File: config.mk
export PLATFORM = asap7
export DESIGN_NAME = sp_datapath
export DESIGN_NICKNAME = d
export VERILOG_FILES = /design/src/rtl/sp_pkg.sv /design/src/rtl/sp_ram.sv /design/src/rtl/sp_datapath.sv
export SDC_FILE = /design/constraint.sdc
export NUM_CORES = 1
export LEC_CHECK = 0
export ABC_CLOCK_PERIOD_IN_PS = 1470
export CAP_MARGIN = 20
export CORE_MARGIN = 1
export CORE_UTILIZATION = 35
export CORNER = TC
export CTS_CLUSTER_SIZE = 14
export DETAILED_ROUTE_END_ITERATION = 10
export DONT_BUFFER_PORTS = 1
export PLACE_DENSITY = 0.5
export SLEW_MARGIN = 20
export SYNTH_ARGS = -nofsm -noshare
export SYNTH_HDL_FRONTEND = slang
export SYNTH_SLANG_ARGS = --single-unit
File: constraint.sdc
# times in ps, capacitances in fF
create_clock -name clock -period 1470 [get_ports clock]
set_clock_uncertainty 5 [all_clocks]
set_input_delay 367.5 -clock clock [delete_from_list [all_inputs] [get_ports clock]]
set_output_delay 367.5 -clock clock [all_outputs]
set_load 5 [all_outputs]
File: src/rtl/sp_pkg.sv
// Shared widths, opcode constants and A-source encodings for the
// 8-instruction accumulator processor.
package sp_pkg;

    localparam int SP_DATA_W = 8;
    localparam int SP_ADDR_W = 5;
    localparam int SP_OP_W   = 3;

    localparam logic [SP_OP_W-1:0] OP_LOAD  = 3'd0;
    localparam logic [SP_OP_W-1:0] OP_STORE = 3'd1;
    localparam logic [SP_OP_W-1:0] OP_ADD   = 3'd2;
    localparam logic [SP_OP_W-1:0] OP_SUB   = 3'd3;
    localparam logic [SP_OP_W-1:0] OP_INPUT = 3'd4;
    localparam logic [SP_OP_W-1:0] OP_JZ    = 3'd5;
    localparam logic [SP_OP_W-1:0] OP_JPOS  = 3'd6;
    localparam logic [SP_OP_W-1:0] OP_HALT  = 3'd7;

    localparam logic [1:0] ASEL_ALU  = 2'b00;
    localparam logic [1:0] ASEL_IN   = 2'b01;
    localparam logic [1:0] ASEL_MEM  = 2'b10;
    localparam logic [1:0] ASEL_ZERO = 2'b11;

endpackage

File: src/rtl/sp_ram.sv
// Unified program/data RAM: combinational read, synchronous write, plus a
// program-load port that takes priority over the datapath write.
module sp_ram
    import sp_pkg::*;
#(
    parameter int DATA_W = SP_DATA_W,
    parameter int ADDR_W = SP_ADDR_W
) (
    input  logic              clock,
    input  logic              reset,
    input  logic [ADDR_W-1:0] addr,
    input  logic              wr_en,
    input  logic [DATA_W-1:0] wr_data,
    input  logic              prog_we,
    input  logic [ADDR_W-1:0] prog_addr,
    input  logic [DATA_W-1:0] prog_data,
    output logic [DATA_W-1:0] rdata
);

    logic [DATA_W-1:0] mem [2**ADDR_W];

    assign rdata = mem[addr];

    // NOTE: memory has no reset term; contents must survive reset, and a
    // held-in-reset edge must not write, so reset only gates the enables.
    always_ff @(posedge clock) begin
        if (!reset) begin
            if (prog_we)
                mem[prog_addr] <= prog_data;
            else if (wr_en)
                mem[addr] <= wr_data;
        end
    end

endmodule

File: src/rtl/sp_datapath.sv
// Datapath of the accumulator processor: PC, IR, MAR, A, ALU and the unified
// RAM, driven by a control word supplied every cycle by the control unit.
module sp_datapath
    import sp_pkg::*;
#(
    parameter int DATA_W = SP_DATA_W,
    parameter int ADDR_W = SP_ADDR_W,
    parameter int OP_W   = SP_OP_W
) (
    input  logic              clock,
    input  logic              reset,
    input  logic              irLoad,
    input  logic              pcLoad,
    input  logic              jmpMux,
    input  logic              memInst,
    input  logic              memWr,
    input  logic              aLoad,
    input  logic [1:0]        aSel,
    input  logic              sub,
    input  logic [DATA_W-1:0] dataIn,
    input  logic              progWe,
    input  logic [ADDR_W-1:0] progAddr,
    input  logic [DATA_W-1:0] progData,
    output logic [OP_W-1:0]   irOut,
    output logic              aEq0,
    output logic              aPos,
    output logic [DATA_W-1:0] dataOut
);

    logic [ADDR_W-1:0] pc;
    logic [DATA_W-1:0] ir;
    logic [ADDR_W-1:0] mar;
    logic [DATA_W-1:0] a;

    logic [DATA_W-1:0] rdata;
    logic [DATA_W-1:0] alu_res;
    logic [DATA_W-1:0] a_src;
    logic [ADDR_W-1:0] ir_addr;
    logic [ADDR_W-1:0] pc_next;
    logic [ADDR_W-1:0] mar_next;

    assign ir_addr  = ir[ADDR_W-1:0];
    assign pc_next  = jmpMux  ? ir_addr : pc + ADDR_W'(1);
    assign mar_next = memInst ? ir_addr : pc;
    assign alu_res  = sub ? a - rdata : a + rdata;

    // NOTE: every always_comb output gets a default first so no path can
    // leave it unassigned and infer a latch.
    always_comb begin
        a_src = '0;
        case (aSel)
            ASEL_ALU:  a_src = alu_res;
            ASEL_IN:   a_src = dataIn;
            ASEL_MEM:  a_src = rdata;
            default:   a_src = '0;
        endcase
    end

    // NOTE: registers use non-blocking assignments so every register samples
    // pre-edge values; this is what makes STORE write the old A.
    always_ff @(posedge clock or posedge reset) begin
        if (reset) begin
            pc  <= '0;
            ir  <= '0;
            mar <= '0;
            a   <= '0;
        end else begin
            mar <= mar_next;
            if (irLoad) ir <= rdata;
            if (pcLoad) pc <= pc_next;
            if (aLoad)  a  <= a_src;
        end
    end

    sp_ram #(
        .DATA_W (DATA_W),
        .ADDR_W (ADDR_W)
    ) u_ram (
        .clock     (clock),
        .reset     (reset),
        .addr      (mar),
        .wr_en     (memWr),
        .wr_data   (a),
        .prog_we   (progWe),
        .prog_addr (progAddr),
        .prog_data (progData),
        .rdata     (rdata)
    );

    // Flags look only at the A register, never at in-flight loads.
    assign irOut   = ir[DATA_W-1:ADDR_W];
    assign aEq0    = (a == '0);
    assign aPos    = (a != '0) && !a[DATA_W-1];
    assign dataOut = a;

endmodule
==> impl_metrics.toml, run 1 <==
[setup_path]
destination_of_the_worst_register_to_register_timing_path = "dataOut[7]$_DFFE_PP0P_"
timing.critical_path.buf_inv = 4
slowest_cell_on_the_critical_path = "DFFASRHQNx1_ASAP7_75t_R"
slowest_delay_ps = 80
crit_path_cell_trace = "BUFx6f > BUFx24 > BUFx24 > OR2x2 > OAI21x1 > AO222x2 > OR3x1 > AND4x1 > AND2x2 > XNOR2x2 > FAx1 > INVx1 > FAx1 > AND5x1 > AO211x2 > AOI22x1 > OA21x2 > OA211x2 > OA31x2"
setup.reg_to_reg.worst_slack_ps = 626
timing.critical_path.max_delay_family = "simple AND/OR/NAND/NOR gates"
timing.critical_path.required_ps = 1552
crit-reg2reg-launch = "mar[1]$_DFF_PP0_"
critical_path_class = "register to register"
ff2ff_path_depth = 19
arrival_ps = 926
critical_path.startpoint_type = "register"
worst_setup_path_end_kind = "register"
cp_max_fo = 57

[synthesis]
syn_area_um2 = 217.6
post-synth-top-area-cell = "DFFHQNx1_ASAP7_75t_R"
synthCells = 1697
number_of_register_bits_inferred_by_synthesis = 282
synthFlopType = "DFFHQNx1_ASAP7_75t_R"
netlist_top_cells_area = "DFFHQNx1_ASAP7_75t_R (34%), NAND2x1_ASAP7_75t_R (15%), OA21x2_ASAP7_75t_R (13%)"
most_frequent_cell_after_synthesis = "NAND2x1_ASAP7_75t_R"
yosys_warnings = 1
ys_seq_area_frac = 0.3884
synthArstFlopShare = 0.09220
post-synth-top-area-fraction = 0.3431
synth_common_cells = "NAND2x1_ASAP7_75t_R (372), OA21x2_ASAP7_75t_R (280), DFFHQNx1_ASAP7_75t_R (256), BUFx2_ASAP7_75t_R (126), INVx1_ASAP7_75t_R (122)"
synth.distinct_cells = 43
postSynthAreaPerCell_um2 = 0.1282

[drt]
vias = 14711
avg_vias_per_cell = 8.164
detailedRoute.firstPassIterationCount = 4
drt-initial-drc-count = 351
antenna_left = 0
routed_wire_length_mm = 5.170
drt-wirelength-per-cell_um = 2.869
detail_route.drc_violations = 0

[grt]
grt_start_max_net_pins = 115
grt_remaining_overflow = 0
grt_usage = 0.08266
first_global_vias = 12667
wire_length_of_the_first_global_routing_pass_mm = 7.566

[power]
cellPowerDensity_nw_per_um2 = 4995
leakagePower_nw = 182.8
ir_drop_v = 0.001250

[sta]
worst_slew_pin_slew_ps = 248.4
fin_crit_ps = 844.2
final_max_slew_viol_count = 0
finalHoldViolations = 0
worst_hold_slack_ps = 59.48
maxSlewHeadroom = 0.2236
rsz_0062_raised_after_global_routing = "no"
maximum_clock_frequency_ghz = 1.185
fin_tns_setup_ps = 0
period_share = 0.5743
setup_violations = 0

[finish]
areaGrowthSynthToFinish_pct = 2.258
layout-drive-gt1-share = 0.3393
stdcell_area_um2 = 222.5
antenna_cells_inserted = 0
finalNetCount = 1648

[place]
placement.io_buffers = 0
estimated_wirelength_of_the_detail_placed_design_mm = 3.210
placedInstanceArea_um2 = 213.0
gpl.final_weighted_congestion = 0.5610

[run_status]
outcome = "completed"

[clock_tree]
insertion_delay_ps = 96
ctsRootBufferMaster = "BUFx8_ASAP7_75t_R"
cts_buffer_count = 24
clk_pin_slew_ps = 14
htree_levels = 1
post_cts_resized = 0
cts_setup_buffers = 0
cts-hold-fix-buffers = 0
tritoncts_clock_tree = "built"
cts.path.max_buffers = 3
clkSinkCount = 282

[floorplan]
rows = 92
num_io_pins = 46
fp.dieW_um = 26.93
floorplan.initialDensity = 0.3519
die_area_um2 = 725.4
fp.coreArea_um2 = 618.4
die-height_um = 26.93

[flow_run]
maxCapViolations = 0

[min_path]
hold_endpoint = "u_ram.mem[25][4]$_DFFE_PP_"
worst_hold_path.num_cells = 2
hold_path.class = "register to register"
worstHoldStart = "u_ram.mem[25][4]$_DFFE_PP_"
-- flip-flops by register name (all words and copies together) (netlist names) --
name       flops
u_ram.mem    256
mar            5
dataOut        8
pc             5
ir             8
-- worst max-delay path by stage --
stage,slack (ps),end,startpoint,cells after the start
2_1_floorplan,685,dataOut[7]$_DFFE_PP0P_,sub,13
3_3_place_gp,650,dataOut[7]$_DFFE_PP0P_,mar[0]$_DFF_PP0_,19
3_5_place_dp,644,dataOut[7]$_DFFE_PP0P_,mar[0]$_DFF_PP0_,19
4_1_cts,640,dataOut[7]$_DFFE_PP0P_,mar[0]$_DFF_PP0_,19
5_1_grt,609,dataOut[7]$_DFFE_PP0P_,mar[0]$_DFF_PP0_,19
6_report,626,dataOut[7]$_DFFE_PP0P_,mar[1]$_DFF_PP0_,19
-- per-stage QoR --
| stage | total power (W) | utilization | std cells | setup slack, ps |
|---|---|---|---|---|
| 6_report | 0.001111 | 0.3598 | 1802 | 625.8 |
| 5_1_grt | 0.001148 | 0.3598 | 1802 | 608.8 |
| 4_1_cts | 0.001109 | 0.3579 | 1798 | 640.4 |
| 3_3_place_gp | 0.0009112 | 0.3440 | 1765 | 649.9 |
| 2_1_floorplan | 0.0008708 | - | 1722 | 684.7 |
| 3_5_place_dp | 0.0009126 | 0.3444 | 1767 | 643.8 |
-- power by group --
group,internal [W],switching (W)
sequential,0.000357,0.0000628
combinational,0.000250,0.000244
clock,0.000110,0.0000879
total,0.000717,0.000394
-- area by class of cell --
type | instances | area, um^2
multi-input combinational | 1136 | 114.9
sequential | 282 | 84.51
inverter | 123 | 5.438
clock inverter | 2 | 0.7290
fill | 2913 | 395.9
clock buffer | 29 | 7.625
timing repair buffer | 20 | 2.799
tie | 26 | 1.137
tap | 184 | 5.365
-- routing by layer --
layer,routed length (um),GRT usage
M5,82,0.009718
M2,2341,0.2117
M3,2420,0.1641
M7,0,0
M6,0,0
M4,325,0.01580
-- layout by cell type, fill, tap and decap left out, types with 8 or more instances in the layout --
cell type,netlist,layout
AO221x1_ASAP7_75t_R,11,11
TIEHIx1_ASAP7_75t_R,1,26
NOR3x1_ASAP7_75t_R,13,13
NAND2x1_ASAP7_75t_R,372,372
BUFx3_ASAP7_75t_R,12,12
AOI21x1_ASAP7_75t_R,14,14
OR2x2_ASAP7_75t_R,31,31
XNOR2x2_ASAP7_75t_R,8,8
NOR2x1_ASAP7_75t_R,33,33
OAI21x1_ASAP7_75t_R,16,16
INVx1_ASAP7_75t_R,122,121
BUFx16f_ASAP7_75t_R,0,21
AO211x2_ASAP7_75t_R,11,11
AO33x2_ASAP7_75t_R,12,12
OR3x1_ASAP7_75t_R,65,65
DFFHQNx1_ASAP7_75t_R,256,256
OA211x2_ASAP7_75t_R,97,97
AO21x1_ASAP7_75t_R,54,54
AND2x2_ASAP7_75t_R,38,38
DFFASRHQNx1_ASAP7_75t_R,26,26
OR4x1_ASAP7_75t_R,26,26
OA21x2_ASAP7_75t_R,280,280
AND3x1_ASAP7_75t_R,12,12
-- worst min-delay path, cell delays in order (launching register included) --
cell,delay [ps]
DFFHQNx1_ASAP7_75t_R,52
NAND2x1_ASAP7_75t_R,10
OA21x2_ASAP7_75t_R,16
-- cell families (layout without fill, tap and decap cells) --
| group | Yosys count | in the layout | synth area share |
|---|---|---|---|
| and+or+nand+nor | 601 | 601 | 0.2489 |
| AOI/OAI and AO/OA | 522 | 522 | 0.2690 |
| DFF | 282 | 282 | 0.3884 |
| buffers and inverters | 278 | 174 | 0.08336 |
| xor gates and xnor gates | 11 | 11 | 0.008242 |
| adders and majority gates | 2 | 2 | 0.001876 |
| other | 1 | 26 | 0.0002010 |
(Power assumes the default switching activity.)
==> run 2: changes to the inputs <==
--- a/config.mk
+++ b/config.mk
@@ -5,7 +5,7 @@
 export SDC_FILE = /design/constraint.sdc
 export NUM_CORES = 1
 export LEC_CHECK = 0
-export ABC_CLOCK_PERIOD_IN_PS = 1470
+export ABC_CLOCK_PERIOD_IN_PS = 710
 export CAP_MARGIN = 20
 export CORE_MARGIN = 1
 export CORE_UTILIZATION = 35
@@ -13,7 +13,7 @@
 export CTS_CLUSTER_SIZE = 14
 export DETAILED_ROUTE_END_ITERATION = 10
 export DONT_BUFFER_PORTS = 1
-export PLACE_DENSITY = 0.5
+export PLACE_DENSITY = 0.52
 export SLEW_MARGIN = 20
 export SYNTH_ARGS = -nofsm -noshare
 export SYNTH_HDL_FRONTEND = slang
==> constraint.sdc (replaced) <==
# times in ps, capacitances in fF
create_clock -name clock -period 710 [get_ports clock]
set_clock_uncertainty 5 [all_clocks]
set_input_delay 177.5 -clock clock [delete_from_list [all_inputs] [get_ports clock]]
set_output_delay 177.5 -clock clock [all_outputs]
set_load 5 [all_outputs]
==> impl_metrics.toml, run 2 (same netlist as run 1, synthesis figures left out) <==
[sta]
timing.final.ws_setup_ps = 15.18
rsz_0062_raised_after_global_routing = "no"
setup_violations = 0
maxSlewHeadroom = 0.4645
final_max_slew_viol_count = 0
finalHoldViolations = 0
maximum_clock_frequency_ghz = 1.439
period_share = 0.9786
worst_slew_pin_slew_ps = 171.4
fin_tns_setup_ps = 0
fin_crit_ps = 694.8

[grt]
grt_start_max_net_pins = 45
globalRoutem3Util = 0.1622
first_global_vias = 12553
grt.m4_usage = 0.02034
grt_use_m2 = 0.2113
layer_carrying_the_most_global_route_usage = "M2"
wire_length_of_the_first_global_routing_pass_mm = 7.626
grt_remaining_overflow = 0
grt_usage = 0.08340

[setup_path]
destination_of_the_worst_register_to_register_timing_path = "dataOut[7]$_DFFE_PP0P_"
slowest_cell_on_the_critical_path = "DFFASRHQNx1_ASAP7_75t_R"
setup.reg_to_reg.worst_slack_ps = 15
arrival_ps = 772
crit_path_cell_trace = "BUFx10 > BUFx10 > NAND2x1 > OA211x2 > OR3x1 > AND4x1 > AND2x2 > XNOR2x2 > FAx1 > INVx1 > FAx1 > AND5x1 > AO211x2 > AOI22x1 > OA21x2 > OA211x2 > OA31x2"
timing.critical_path.max_delay_family = "compound AO/OA/AOI/OAI gates"
crit-reg2reg-launch = "mar[1]$_DFF_PP0_"
worst_setup_path_end_kind = "register"
cp_max_fo = 44
ff2ff_path_depth = 17
timing.critical_path.required_ps = 787
timing.critical_path.buf_inv = 3
critical_path.startpoint_type = "register"
slowest_delay_ps = 74
critical_path_class = "register to register"

[place]
post-place-ws_ps = 32.45
placement.io_buffers = 0
gpl.final_weighted_congestion = 0.5714
estimated_wirelength_of_the_detail_placed_design_mm = 3.448

[floorplan]
fp.dieW_um = 26.93
die_area_um2 = 725.4
die-height_um = 26.93
rows = 92
num_io_pins = 46
fp.coreArea_um2 = 618.4
floorplan.initialDensity = 0.3519

[clock_tree]
cts_setup_buffers = 0
clkSinkCount = 282
cts.path.max_buffers = 3
clk_pin_slew_ps = 14
insertion_delay_ps = 95
cts_buffer_count = 24
ctsRootBufferMaster = "BUFx8_ASAP7_75t_R"
htree_levels = 1
cts-hold-fix-buffers = 0
tritoncts_clock_tree = "built"
post_cts_resized = 0

[finish]
antenna_cells_inserted = 0
finalNetCount = 1663
max_flop_register = "u_ram.mem"
commonest_cells_after_routing_fill_and_taps_aside = "NAND2x1_ASAP7_75t_R (372), OA21x2_ASAP7_75t_R (280), DFFHQNx1_ASAP7_75t_R (256), INVx1_ASAP7_75t_R (121), OA211x2_ASAP7_75t_R (97)"
mostFrequentLayoutCell = "NAND2x1_ASAP7_75t_R"
finish.utilization = 0.3609
max_reg_flops = 256
areaGrowthSynthToFinish_pct = 2.553
layout-drive-gt1-share = 0.3458
fillerInstances = 2863

[min_path]
worstHoldStart = "u_ram.mem[28][4]$_DFFE_PP_"
hold_endpoint = "u_ram.mem[28][4]$_DFFE_PP_"
worst_hold_path.num_cells = 2
hold_path.class = "register to register"

[run_status]
outcome = "completed"

[drt]
detail_route.wirelength.m2_mm = 2.262
drt-wirelength-per-cell_um = 2.840
avg_vias_per_cell = 7.955
antenna_left = 0
m3WireLength_mm = 2.412
detailedRoute.firstPassIterationCount = 4
drt-initial-drc-count = 336
routed_wire_length_mm = 5.164
vias = 14463
detail_route.drc_violations = 0
detailroute.wirelength.m4_um = 393

[flow_run]
maxCapViolations = 0

[power]
leakagePower_nw = 183.8
ir_drop_v = 0.002957
cellPowerDensity_nw_per_um2 = 10360
power_w = 0.002312
[run 2: cell type report]
cell class              count  area, um^2  share of cell area
repair buffers             35       3.587             0.01607
tie cells                  26       1.137            0.005096
inverters                 123       5.438             0.02437
clock buffers              31       8.063             0.03613
clock inverters             1      0.1458           0.0006534
flip-flops and latches    282       84.51              0.3787
well taps                 184       5.365             0.02404
multi-input cells        1136       114.9              0.5149
[run 2: where the power goes]
part	internal, W	switching [W]	leakage, nW
Clock	0.000236	0.000179	12.7
Combinational	0.000522	0.000506	110
Sequential	0.000740	0.000129	61.5
[run 2: stage by stage]
stage | cells | area [um^2] | hold slack [ps]
floorplan | 1722 | 218.7 | 58.01
global placement | 1786 | 214.9 | 59.16
detailed placement | 1786 | 214.9 | 58.96
CTS | 1818 | 223.1 | 59.49
global route | 1818 | 223.1 | 60.86
finish | 1818 | 223.1 | 59.46
[run 2: worst max path at each step]
stage / cells past startpoint / slack, ps / to / from
floorplan: 20 / 53 / dataOut[7]$_DFFE_PP0P_ / mar[1]$_DFF_PP0_
finish: 17 / 15 / dataOut[7]$_DFFE_PP0P_ / mar[1]$_DFF_PP0_
global route: 17 / 2 / dataOut[7]$_DFFE_PP0P_ / mar[1]$_DFF_PP0_
CTS: 17 / 25 / dataOut[7]$_DFFE_PP0P_ / mar[1]$_DFF_PP0_
global placement: 17 / 33 / dataOut[7]$_DFFE_PP0P_ / mar[1]$_DFF_PP0_
detailed placement: 17 / 32 / dataOut[7]$_DFFE_PP0P_ / mar[1]$_DFF_PP0_
[run 2: metal layers]
layer	part of all wire	vias to the layer above
M6	0	0
M2	0.44	8233
M5	0.019	0
M3	0.47	625
M4	0.076	63
M7	0	-
M1	-	5542
[run 2: tightest hold or removal path: stages, from the launching register on]
cell and delay [ps]:
DFFHQNx1_ASAP7_75t_R 52, NAND2x1_ASAP7_75t_R 10, OA21x2_ASAP7_75t_R 16
==> run 3: changes to the inputs <==
--- a/config.mk
+++ b/config.mk
@@ -13,7 +13,7 @@
 export CTS_CLUSTER_SIZE = 14
 export DETAILED_ROUTE_END_ITERATION = 10
 export DONT_BUFFER_PORTS = 1
-export PLACE_DENSITY = 0.52
+export PLACE_DENSITY = 0.59
 export SLEW_MARGIN = 20
 export SYNTH_ARGS = -nofsm -noshare
 export SYNTH_HDL_FRONTEND = slang
==> impl_metrics.toml, run 3 (same netlist as run 1, synthesis figures left out) <==
[setup_path]
timing.critical_path.required_ps = 779
worst_setup_path_startpoint = "mar[1]$_DFF_PP0_"
slowest_delay_ps = 78
slowest_cell_on_the_critical_path = "DFFASRHQNx1_ASAP7_75t_R"
timing.critical_path.max_delay_family = "compound AO/OA/AOI/OAI gates"
worst_setup_path_end_kind = "register"
arrival_ps = 758
critical_path.startpoint_type = "register"
setup.reg_to_reg.worst_slack_ps = 22
timing.critical_path.depth = 16
destination_of_the_worst_register_to_register_timing_path = "dataOut[7]$_DFFE_PP0P_"
cp_max_fo = 62
endpoint = "dataOut[7]$_DFFE_PP0P_"
ff2ff_path_depth = 16
timing.critical_path.buf_inv = 2
critical_path_class = "register to register"
crit_path_cell_trace = "BUFx6f > BUFx6f > NAND2x1 > OA211x2 > OR3x1 > AO33x2 > OR2x2 > XNOR2x2 > FAx1 > AND2x2 > AO21x1 > AO211x2 > AOI22x1 > OA31x2 > OA211x2 > OA31x2"
crit-reg2reg-launch = "mar[1]$_DFF_PP0_"

[clock_tree]
post_cts_resized = 0
cts_buffer_count = 24
cts.path.max_buffers = 3
ctsRootBufferMaster = "BUFx8_ASAP7_75t_R"
tritoncts_clock_tree = "built"
clk_pin_slew_ps = 14
htree_levels = 1
cts_setup_buffers = 0
insertion_delay_ps = 96
cts-hold-fix-buffers = 0
clkSinkCount = 282

[place]
gpl.final_weighted_congestion = 0.5700
placement.io_buffers = 0
estimated_wirelength_of_the_detail_placed_design_mm = 3.344

[floorplan]
num_io_pins = 46
die_area_um2 = 725.4
fp.dieW_um = 26.93
fp.coreArea_um2 = 618.4
floorplan.initialDensity = 0.3519
die-height_um = 26.93
rows = 92

[power]
power_w = 0.002303
leakagePower_nw = 183.3
cellPowerDensity_nw_per_um2 = 10330
ir_drop_v = 0.002964

[finish]
max_flop_register = "u_ram.mem"
antenna_cells_inserted = 0
finalNetCount = 1660
fillerInstances = 2830
max_reg_flops = 256
areaGrowthSynthToFinish_pct = 2.419
layout-drive-gt1-share = 0.3442
multi_input_area_um2 = 114.9
mostFrequentLayoutCell = "NAND2x1_ASAP7_75t_R"
commonest_cells_after_routing_fill_and_taps_aside = "NAND2x1_ASAP7_75t_R (372), OA21x2_ASAP7_75t_R (280), DFFHQNx1_ASAP7_75t_R (256), INVx1_ASAP7_75t_R (121), OA211x2_ASAP7_75t_R (97)"
layout.area.seq_um2 = 84.51

[drt]
dr.max_layer_used = "M5"
drt-wirelength-per-cell_um = 2.764
detail_route.drc_violations = 0
detailedRoute.firstPassIterationCount = 5
m3WireLength_mm = 2.335
vias = 14653
detailroute.wirelength.m4_um = 425
routed_wire_length_mm = 5.014
antenna_left = 0
avg_vias_per_cell = 8.078
drt-initial-drc-count = 381
detail_route.wirelength.m2_mm = 2.133

[flow_run]
maxCapViolations = 0

[sta]
fin_tns_setup_ps = 0
worst_slew_pin_slew_ps = 244.6
final_max_slew_viol_count = 0
maximum_clock_frequency_ghz = 1.453
finalHoldViolations = 0
rsz_0062_raised_after_global_routing = "no"
period_share = 0.9694
fin_crit_ps = 688.3
setup_violations = 0
maxSlewHeadroom = 0.2358

[grt]
grt_usage = 0.08054
first_global_vias = 12674
grt_start_max_net_pins = 63
wire_length_of_the_first_global_routing_pass_mm = 7.427
grt_remaining_overflow = 0

[min_path]
hold_path.class = "register to register"

[run_status]
outcome = "completed"
run 3: area by class of cell:
cell class,instances,area share
Clock buffer,30,0.03566
Clock inverter,1,0.001570
Inverter,123,0.02440
Multi-Input combinational cell,1136,0.5156
Sequential cell,282,0.3792
Tap cell,184,0.02408
Tie cell,26,0.005103
Timing Repair Buffer,32,0.01439
run 3: metrics by stage:
step           worst slack, ps    util  hold WS [ps]  cell area [um^2]  instances
2_1_floorplan            52.83       -         58.01             218.7       1722
3_3_place_gp             43.20  0.3465         59.24             214.3       1781
3_5_place_dp             36.83  0.3465         59.22             214.3       1781
4_1_cts                  31.73  0.3599         59.78             222.6       1812
5_1_grt                  2.856  0.3604         61.73             222.9       1814
6_report                 21.72  0.3604         59.56             222.9       1814
run 3: worst min path at each step:
stage	start	end	slack, ps	cells after the start
6_report	u_ram.mem[17][4]$_DFFE_PP_	u_ram.mem[17][4]$_DFFE_PP_	60	2
5_1_grt	u_ram.mem[30][5]$_DFFE_PP_	u_ram.mem[30][5]$_DFFE_PP_	62	2
4_1_cts	u_ram.mem[21][1]$_DFFE_PP_	u_ram.mem[21][1]$_DFFE_PP_	60	2
3_5_place_dp	u_ram.mem[21][1]$_DFFE_PP_	u_ram.mem[21][1]$_DFFE_PP_	59	2
3_3_place_gp	u_ram.mem[20][4]$_DFFE_PP_	u_ram.mem[20][4]$_DFFE_PP_	59	2
2_1_floorplan	u_ram.mem[22][5]$_DFFE_PP_	u_ram.mem[22][5]$_DFFE_PP_	58	2
run 3: power breakdown:
| group | internal, W | switching [W] | total [W] | leakage, nW |
|---|---|---|---|---|
| logic | 0.000519 | 0.000502 | 0.00102 | 109 |
| clock network | 0.000234 | 0.000178 | 0.000412 | 12.6 |
| registers | 0.000739 | 0.000130 | 0.000869 | 61.5 |
run 3: tightest hold or removal path, stage by stage (launching register included):
cell	delay [ps]
DFFHQNx1_ASAP7_75t_R	52
NAND2x1_ASAP7_75t_R	10
OA21x2_ASAP7_75t_R	16
run 3: routing by layer:
metal / up-vias / track usage
M4: 74 / 0.01728
M1: 5535 / -
M5: 0 / 0.01548
M6: 0 / 0
M2: 8337 / 0.2016
M3: 707 / 0.1578
M7: - / 0
